## src/rtl/q_action_select.sv

```systemverilog
// q_action_select: scans the four Q values of a 6x6 maze state and emits the legal argmax.
// Define Q_SEL_EPSILON_EN to add LFSR-driven epsilon-greedy exploration at DONE.
module q_action_select #(
  parameter int         Q_W        = 32,
  parameter logic [7:0] EPS_THRESH = 8'd26
) (
  input  logic           clk,
  input  logic           rst,
  input  logic           start,
  input  logic [5:0]     maze_state,
  input  logic [3:0]     blocked_mask,
  output logic           q_rd_en,
  output logic [5:0]     q_rd_state,
  output logic [1:0]     q_rd_action,
  input  logic [Q_W-1:0] q_rd_data,
  output logic [3:0]     action,
  output logic           action_valid,
  output logic           no_legal,
  output logic           busy
);

  typedef enum logic [2:0] {IDLE, SCAN, DRAIN, DONE, ERR} state_t;

  state_t                state;
  logic [3:0]            legal, legal_in;
  logic                  s_bad;
  logic                  have_best, nxt_have, cmp_en, take;
  logic [1:0]            best_idx, nxt_idx, cmp_idx, pick, explore_idx, j;
  logic signed [Q_W-1:0] best_val;
  logic [9:0]            rnd;

  always_comb begin
    s_bad       = (maze_state == 6'd0) || (maze_state > 6'd36);
    legal_in[0] = !blocked_mask[0] && (maze_state <= 6'd30);
    legal_in[1] = !blocked_mask[1] && ((maze_state % 6'd6) != 6'd0);
    legal_in[2] = !blocked_mask[2] && (maze_state >= 6'd7);
    legal_in[3] = !blocked_mask[3] && ((maze_state % 6'd6) != 6'd1);
  end

  // Read data trails the strobe by one cycle, so SCAN k judges action k-1 and DRAIN judges action 3.
  always_comb begin
    cmp_en   = ((state == SCAN) && (q_rd_action != 2'd0)) || (state == DRAIN);
    cmp_idx  = (state == DRAIN) ? 2'd3 : q_rd_action - 2'd1;
    take     = cmp_en && legal[cmp_idx] && (!have_best || ($signed(q_rd_data) > best_val));
    nxt_have = have_best | take;
    nxt_idx  = take ? cmp_idx : best_idx;
  end

`ifdef Q_SEL_EPSILON_EN
  logic [15:0] lfsr;

  always_ff @(posedge clk or negedge rst) begin
    if (!rst) lfsr <= 16'hACE1;
    else      lfsr <= {lfsr[14:0], lfsr[15] ^ lfsr[13] ^ lfsr[12] ^ lfsr[10]};
  end

  assign rnd = lfsr[9:0];
`else
  // All-ones can never fall below an 8-bit threshold, so the explore path folds away.
  assign rnd = 10'h3FF;
`endif

  always_comb begin
    j           = 2'd0;
    explore_idx = nxt_idx;
    for (int i = 3; i >= 0; i--) begin
      j = rnd[9:8] + 2'(i);
      if (legal[j]) explore_idx = j;
    end
    pick = ((rnd[7:0] < EPS_THRESH) && nxt_have) ? explore_idx : nxt_idx;
  end

  always_ff @(posedge clk or negedge rst) begin
    if (!rst) begin
      state        <= IDLE;
      legal        <= 4'd0;
      have_best    <= 1'b0;
      best_idx     <= 2'd0;
      best_val     <= '0;
      q_rd_en      <= 1'b0;
      q_rd_state   <= 6'd0;
      q_rd_action  <= 2'd0;
      action       <= 4'hF;
      action_valid <= 1'b0;
      no_legal     <= 1'b0;
      busy         <= 1'b0;
    end else begin
      case (state)
        IDLE: if (start) begin
          busy      <= 1'b1;
          have_best <= 1'b0;
          best_idx  <= 2'd0;
          if (s_bad) begin
            state        <= ERR;
            action       <= 4'hF;
            no_legal     <= 1'b1;
            action_valid <= 1'b1;
          end else begin
            state       <= SCAN;
            legal       <= legal_in;
            q_rd_state  <= maze_state;
            q_rd_action <= 2'd0;
            q_rd_en     <= 1'b1;
          end
        end
        SCAN: begin
          have_best <= nxt_have;
          best_idx  <= nxt_idx;
          if (take) best_val <= $signed(q_rd_data);
          if (q_rd_action == 2'd3) begin
            q_rd_en <= 1'b0;
            state   <= DRAIN;
          end else begin
            q_rd_action <= q_rd_action + 2'd1;
          end
        end
        DRAIN: begin
          have_best    <= nxt_have;
          best_idx     <= nxt_idx;
          if (take) best_val <= $signed(q_rd_data);
          action       <= nxt_have ? {2'b00, pick} : 4'hF;
          no_legal     <= !nxt_have;
          action_valid <= 1'b1;
          state        <= DONE;
        end
        DONE, ERR: begin
          action_valid <= 1'b0;
          busy         <= 1'b0;
          state        <= IDLE;
        end
        default: state <= IDLE;
      endcase
    end
  end

endmodule

```

## config.mk

```make
export PLATFORM = asap7
export DESIGN_NAME = q_action_select
export DESIGN_NICKNAME = d
export VERILOG_FILES = /design/src/rtl/q_action_select.sv
export SDC_FILE = /design/constraint.sdc
export NUM_CORES = 1
export LEC_CHECK = 0
export BUFFER_PORTS_ARGS = -buffer_cell BUFx2_ASAP7_75t_R
export CORE_MARGIN = 1.2
export CORE_UTILIZATION = 32
export CORNER = TC
export DETAILED_ROUTE_END_ITERATION = 8
export GPL_TIMING_DRIVEN = 0
export PLACE_DENSITY = 0.58
export SKIP_LAST_GASP = 1
export SLEW_MARGIN = 20
export SYNTH_ARGS = -nofsm -noshare
export SYNTH_HDL_FRONTEND = slang
export SYNTH_SLANG_ARGS = --single-unit
```

## constraint.sdc

```tcl
# times in ps, capacitances in fF
create_clock -name clk -period 540 [get_ports clk]
set_clock_uncertainty 5 [all_clocks]
set_input_delay 81 -clock clk [delete_from_list [all_inputs] [get_ports clk]]
set_output_delay 81 -clock clk [all_outputs]
set_load 2 [all_outputs]
```

# Word-level counts from Yosys, hierarchy flattened
# Index checks and enable logic that the tools add are counted.
[totals]
ff_bits = 58
in_bits = 45
out_inout_bits = 16
elab_cells = 99
[op_classes]
addsub = 2
div_mod_pow = 1
order_cmp = 5
n_eq_ne = 11
muxes = 30
bitwise = 2
reduce_logical = 36
[op_table]
columns = ["op", "count"]
rows = [
  ["$gt 32x32->1", 1],
  ["$mux 2", 6],
  ["$mux 4", 3],
  ["$reduce_bool 2->1", 5],
  ["$mux 3", 3],
  ["$pmux 3 s3", 1],
  ["$reduce_and 3->1", 3],
  ["$mux 1", 8],
  ["$ne 2x2->1 const B", 4],
  ["$pmux 1 s2", 4],
  ["$pmux 2 s2", 2],
  ["$pmux 4 s2", 1],
  ["$reduce_and 2->1", 4],
  ["$reduce_and 4->1", 2],
  ["$logic_and 1x1->1", 7],
  ["$eq 3x2->1 const B", 2],
  ["$ge 6x3->1 const B", 1],
  ["$gt 6x6->1 const B", 1],
  ["$le 6x5->1 const B", 1],
  ["$logic_not 1->1", 6],
  ["$logic_not 6->1", 1],
  ["$mod 6x3->6 const B", 1],
  ["$ne 6x1->1 const B", 1],
  ["$reduce_bool 6->1", 1],
  ["other kinds (15)", 18],
]

# Logic depth before layout (Yosys ltp)
# Gate-level depths: netlist (run 1).
[depth]
depth_word = 9
depth_mapped = 11
mapped_depth_nobuf = 8

# Worst setup path after synthesis (run 1)
# No wires, ideal clock.
[synth_path]
kind = "reg2reg"
start = "register best_val[25]"
end = "register best_val[25]"
arrival_ps = 351.7
required_ps = 516.3
slack_ps = 164.5
stages_incl_launch_ff = 11
n_path_buf = 2
period_less_slack_ps = 375.5
path_cell_list = "DFFASRHQNx1 > XNOR2x1 > OR5x1 > OR5x1 > OA31x2 > OA21x2 > AND2x4 > BUFx12f > BUFx12f > NOR2x1 > AO21x2"
[synth_between]
elab_chain_cells = 4
[synth_rtl]
columns = ["element", "line_no", "text"]
rows = [
  ["start: declaration", "29", "logic signed [Q_W-1:0] best_val;"],
  ["start signal: assignment", "109", "if (take) best_val <= $signed(q_rd_data);"],
  ["start signal: assignment", "120", "if (take) best_val <= $signed(q_rd_data);"],
  ["$gt 32x32->1", "44", "take = cmp_en && legal[cmp_idx] && (!have_best || ($signed(q_rd_data) > best_val));"],
  ["$logic_or 1x1->1", "44", ""],
  ["$logic_and 1x1->1", "44", ""],
  ["$reduce_and 2->1 (no line)", "n/a", ""],
]
# No other way between the ends.
# A chain may end at the register's enable or synchronous reset.

# Worst setup path in the final report (run 1)
[layout_path]
start = "register best_val[25]"
end = "register best_val[19]"
# The elaborated chain is that of the path after synthesis.

==> flow_summary.ini, run 1 <==
[run_status]
run_status = completed

[clocking]
cts-htree-levels = 3
tritoncts = built
clk-insertion-delay-late_ps = 63
post_cts_resize_count = 0
cts_root_buffer = BUFx4
clkSlewWorstSetupHoldPaths_ps = 22
cts_setup_buffers = 0
number_of_buffers_added_to_fix_hold_violations_after_cts = 0
clock_path_buffers = 2
numCtsBuffers = 9
cts_num_sinks = 57

[sta]
timing.slew.headroom_pct = 70.1
post_route_setup_tns_ps = 0
layout_min_cycle_time_ps = 406
final_max_slew_viol_count = 0
pin_slew_with_the_least_headroom_to_its_limit_ps = 95.8
layout_worst_path_cycle_share_pct = 75.2
layout_setup_ws_ps = 134
rsz0062_at_grt = no
hold_ws_ps = 18.4
fmaxAchievable_ghz = 2.46
report.final.setup_viol = 0
final-hold-violation-count = 0

[final_layout]
post-route-util_pct = 40.2
design.final.nets = 550
layout.area.seq_sq_um = 21.6
layout-area-overhead-vs-synth_pct = 21.2
finish.cell_count_without_fillers = 604
final_design_area_no_fill_sq_um = 66.3
n_antenna_cell = 0
fillers = 852
multi_input_comb_area_sq_um = 29.4
fraction_of_layout_cells_with_a_size_suffix_above_1_pct = 40.4

[place]
gpl.final_weighted_congestion = 0.546
port-buffer-count = 58
dpl.cell_count = 588
post-place-ws_ps = 117
placed_area_sq_um = 64.7
detailed_place_hpwl_microns = 854

[power_and_ir_drop]
switching_share_pct = 37.7
total_power_uw = 810
pwr-share-seq_pct = 33.4
peak_ir_drop_on_the_vdd_network_uv = 2300
cellPowerDensity_nw_per_um2 = 12200
clock_network_fraction_of_design_power_pct = 11.5
int_pwr_uw = 505
total_leakage_power_nw = 44.7
p_sw_uw = 306
combinationalPowerShare_pct = 55.1

[drt]
wl_per_cell_microns = 1.81
dr_total_vias = 3892
ant_nets = 0
drt_pass1_iterations = 2
detailedRoute.firstIterationViolations = 60
wl_mm = 1.10
route.detailed.drc = 0
vias_per_cell = 6.44

[floorplan]
dieArea_sq_um = 239
floorplan.core_area_sq_um = 165
floorplan.io_pins = 61
die_x_microns = 15.5
floorplan.rows = 47
start_util_pct = 33.1
die_height_microns = 15.5

[worst_setup_path]
timing.setup.critical_path_class = reg -> reg
crit_path_top_delay_cell = DFFASRHQNx1
worst-endpoint-required_ps = 579
critPathMaxFanout = 10
crit_arrival_ps = 446
worstSetupStartpointType = register
crit_path_cell_trace = XNOR2x1, OR5x1, OR5x1, OA31x2, OA21x2, AND2x4, BUFx12f, BUFx12f, NOR2x1, AO21x2
critPathMaxStageDelay_ps = 84
critical_path.endpoint_type = register

[logic_synthesis]
fraction_of_the_mapped_netlist_area_in_compound_gates_pct = 25.4
ys_async_rst_share_pct = 100
seq_area_frac_synth_pct = 39.5
ys_ff_latch = 57
yosys.area_share.simple_pct = 19.9
synth_xor_area_share_pct = 8.26
synth_top_cell_by_area = DFFASRHQNx1
yosysWarnings = 1
synth.top_cell.area_share_pct = 39.5
netlist_area_sq_um = 54.7
synthMostInstantiatedCell = DFFASRHQNx1
combinational_family_with_the_most_area_after_synthesis = compound AO/OA/AOI/OAI gates
netlist_instances = 378
syn_area_per_cell_sq_um = 0.145
netlist_top_cells_count = DFFASRHQNx1, NOR2x1, INVx1
post_synth_fa_ha_maj_area_fraction_pct = 0.240
netlist_top_cells_area = DFFASRHQNx1, NOR2x1, XNOR2x2
synthDistinctLibCells = 37
dominantRegCellSynth = DFFASRHQNx1

[grt]
grt_max_degree = 24
vias_in_the_first_global_route = 3780
global_route_wire_length_before_repair_mm = 1.79
grt_util_all_layers_pct = 5.71
grt_remaining_overflow = 0

[min_path]
min-delay-path-class = in -> async

[flow_run]
drv_cap = 0
-- layout make-up --
cell class,count,area share (%)
repair buffers,60,7.26
tie cells,57,3.76
plain buffers,15,3.12
clock buffers,10,1.65
clock inverters,6,0.770
well taps,94,4.13
inverters,36,2.37
flip-flops and latches,57,32.6
multi-input cells,269,44.3
-- sequential cells by signal, indices dropped and copies added, names as in the netlist --
signal	cells
busy	1
legal	4
no_legal	1
action_valid	1
action	3
q_rd_en	1
q_rd_state	6
have_best	1
best_idx	2
state	3
q_rd_action	2
best_val	32
-- cells in the final DEF, fill, tap and decap left out, drive strengths merged, types with 13 or more instances in the layout --
master / instances
AND2: 13
OA21: 19
BUF: 85
DFFASRHQN: 57
OR3: 13
AO21: 50
INV: 42
NOR2: 51
TIEHI: 57
XNOR2: 23
-- power by group through the flow --
stage / clock network (mW) / logic (mW) / registers, mW
after global routing: 0.0998 / 0.468 / 0.276
after detailed placement: 0 / 0.447 / 0.274
after global placement: 0 / 0.443 / 0.273
after floorplan: 0 / 0.385 / 0.267
final: 0.0936 / 0.446 / 0.271
after CTS: 0.0962 / 0.449 / 0.271
-- worst max-delay path: cells and delay by family, from the launching register on --
kind                   cells  cell delay (ps)
buffers and inverters      2               42
AND/OR/NAND/NOR            4              141
flip-flops                 1               84
AO/OA/AOI/OAI              3               80
XOR/XNOR                   1               30
-- final timing paths --
| kind | slack (ps) | depth (start not counted) | end | from |
|---|---|---|---|---|
| min | 18 | 1 | best_val[10]$_DFFE_PN0P_ | rst |
| min in group clk | 33 | 3 | legal[0]$_DFFE_PN0P_ | blocked_mask[0] |
| max reg2reg | 134 | 10 | best_val[19]$_DFFE_PN0P_ | best_val[25]$_DFFE_PN0P_ |
| max | 134 | 10 | best_val[19]$_DFFE_PN0P_ | best_val[25]$_DFFE_PN0P_ |
| min reg2reg | 52 | 1 | legal[0]$_DFFE_PN0P_ | legal[0]$_DFFE_PN0P_ |
| max in group asynchronous | 414 | 3 | best_val[20]$_DFFE_PN0P_ | rst |
-- logic make-up (layout without fill, tap and decap cells) --
kind of cell,after synthesis,after routing
AO/OA/AOI/OAI,120,120
XOR/XNOR,28,28
adder cells (fa/ha/maj),1,1
buffers and inverters,51,127
flip-flops,57,57
other,1,57
AND/OR/NAND/NOR,120,120
-- per-layer routing --
metal	routed length [microns]	up-vias	GRT usage, %
M5	38	0	1.62
M3	519	194	11.0
M4	96	31	2.61
M6	0	0	0
M2	441	2159	12.6
M1	-	1508	-
M7	0	-	0
No activity file was read; power rests on OpenSTA's default activity.
==> inputs of run 2 (changes only) <==
clock period = 420 ps   (was 540 ps; I/O delays follow)
==> flow_summary.ini, run 2 (synthesis gave the netlist of run 1 again) <==
[drt]
m4_wirelength_microns = 95
wl_per_cell_microns = 1.81
wl_mm = 1.10
drt_pass1_iterations = 2
dr_total_vias = 3889
detailedRoute.firstIterationViolations = 60
drt-m2-wl_microns = 442
route.detailed.drc = 0
dr_wl_m3_microns = 519
vias_per_cell = 6.43
ant_nets = 0

[sta]
timing.slew.headroom_pct = 70.3
final-hold-violation-count = 0
layout_worst_path_cycle_share_pct = 96.7
final_max_slew_viol_count = 0
layout_min_cycle_time_ps = 406
fmaxAchievable_ghz = 2.46
pin_slew_with_the_least_headroom_to_its_limit_ps = 95.1
post_route_setup_tns_ps = 0
hold_ws_ps = 15.4
rsz0062_at_grt = no
layout_setup_ws_ps = 14.0
report.final.setup_viol = 0

[worst_setup_path]
worst-endpoint-required_ps = 460
worstSetupStartpoint = best_val[25]$_DFFE_PN0P_
crit-reg2reg-capture = best_val[19]$_DFFE_PN0P_
critPathMaxFanout = 10
cp-endpoint = best_val[19]$_DFFE_PN0P_
reg2reg_depth = 10
worstSetupStartpointType = register
crit_arrival_ps = 446
critical_path.endpoint_type = register
r2r-start = best_val[25]$_DFFE_PN0P_
internal_reg_to_reg_setup_slack_ps = 14
timing.setup.critical_path_class = reg -> reg

[final_layout]
fillers = 852
final_design_area_no_fill_sq_um = 66.4
mostFrequentLayoutCells = BUFx2, DFFASRHQNx1, TIEHIx1
post-route-util_pct = 40.2
design.final.nets = 551
layout-area-overhead-vs-synth_pct = 21.3
fraction_of_layout_cells_with_a_size_suffix_above_1_pct = 40.5
largest_reg_flops = 32
reg.largest.list = best_val x32, q_rd_state x6, legal x4
finish.cell_count_without_fillers = 605
mostFrequentLayoutCell = BUFx2
largest-register = best_val
n_antenna_cell = 0

[place]
post-place-ws_ps = 15.1
gpl.final_weighted_congestion = 0.546
port-buffer-count = 58
placed_area_sq_um = 64.7
detailed_place_hpwl_microns = 854
dpl.cell_count = 588

[grt]
grt_max_degree = 24
vias_in_the_first_global_route = 3780
global_route_wire_length_before_repair_mm = 1.79
grt_remaining_overflow = 0
grt_util_all_layers_pct = 5.71

[floorplan]
dieArea_sq_um = 239
floorplan.rows = 47
start_util_pct = 33.1
floorplan.io_pins = 61
die_height_microns = 15.5
die_x_microns = 15.5
floorplan.core_area_sq_um = 165

[clocking]
clk-insertion-delay-late_ps = 63
cts-htree-levels = 3
cts_setup_buffers = 0
clkSlewWorstSetupHoldPaths_ps = 22
tritoncts = built
cts_root_buffer = BUFx4
clock_path_buffers = 2
numCtsBuffers = 9
cts_num_sinks = 57

[power_and_ir_drop]
total_power_mw = 1.04
total_leakage_power_nw = 44.8
peak_ir_drop_on_the_vdd_network_uv = 2960
cellPowerDensity_nw_per_um2 = 15700

[flow_run]
drv_cap = 0

[min_path]
min-delay-path-class = in -> reg

[run_status]
run_status = completed
[run 2: area by class of cell]
cell class	instances	area [sq um]	area share (%)
multi-input combinational	269	29.4	44.3
sequential	57	21.6	32.6
timing repair buffer	61	4.88	7.36
tap	94	2.74	4.13
tie	57	2.49	3.76
buffer	15	2.07	3.12
inverter	36	1.57	2.37
clock buffer	10	1.09	1.65
clock inverter	6	0.510	0.769
[run 2: per-layer routing]
| layer | vias to the layer above | part of all wire, % | GRT usage [%] |
|---|---|---|---|
| M7 | - | 0 | 0 |
| M6 | 0 | 0 | 0 |
| M5 | 0 | 3.5 | 1.62 |
| M4 | 31 | 8.7 | 2.61 |
| M3 | 195 | 47 | 11.0 |
| M2 | 2153 | 40 | 12.6 |
| M1 | 1510 | - | - |
[run 2: timing repair]
action                    CTS  global route
hold buffers                0             1
hold endpoints to repair    0             2
resized for setup           0             0
[run 2: how the worst min path moves through the flow]
stage / start / endpoint / slack [ps] / cells past startpoint
finish: blocked_mask[0] / legal[0]$_DFFE_PN0P_ / 15 / 3
floorplan: rst / action[0]$_DFFE_PN1P_ / 31 / 0
detailed placement: legal[0]$_DFFE_PN0P_ / legal[0]$_DFFE_PN0P_ / 53 / 1
CTS: rst / best_val[10]$_DFFE_PN0P_ / 1 / 1
global route: blocked_mask[1] / legal[1]$_DFFE_PN0P_ / 12 / 3
global placement: legal[0]$_DFFE_PN0P_ / legal[0]$_DFFE_PN0P_ / 52 / 1
[run 2: critical path: stages, from the launching register on]
cell	delay, ps
DFFASRHQNx1	84
XNOR2x1	30
OR5x1	58
OR5x1	49
OA31x2	29
OA21x2	33
AND2x4	23
BUFx12f	21
BUFx12f	22
NOR2x1	11
AO21x2	18
[run 2: report_power, final]
part           switching [mW]  total, mW  internal (mW)  leakage [nW]
Clock                  0.0675      0.120         0.0528          1.90
Sequential             0.0790      0.348          0.269          9.79
Combinational           0.246      0.574          0.327          33.1
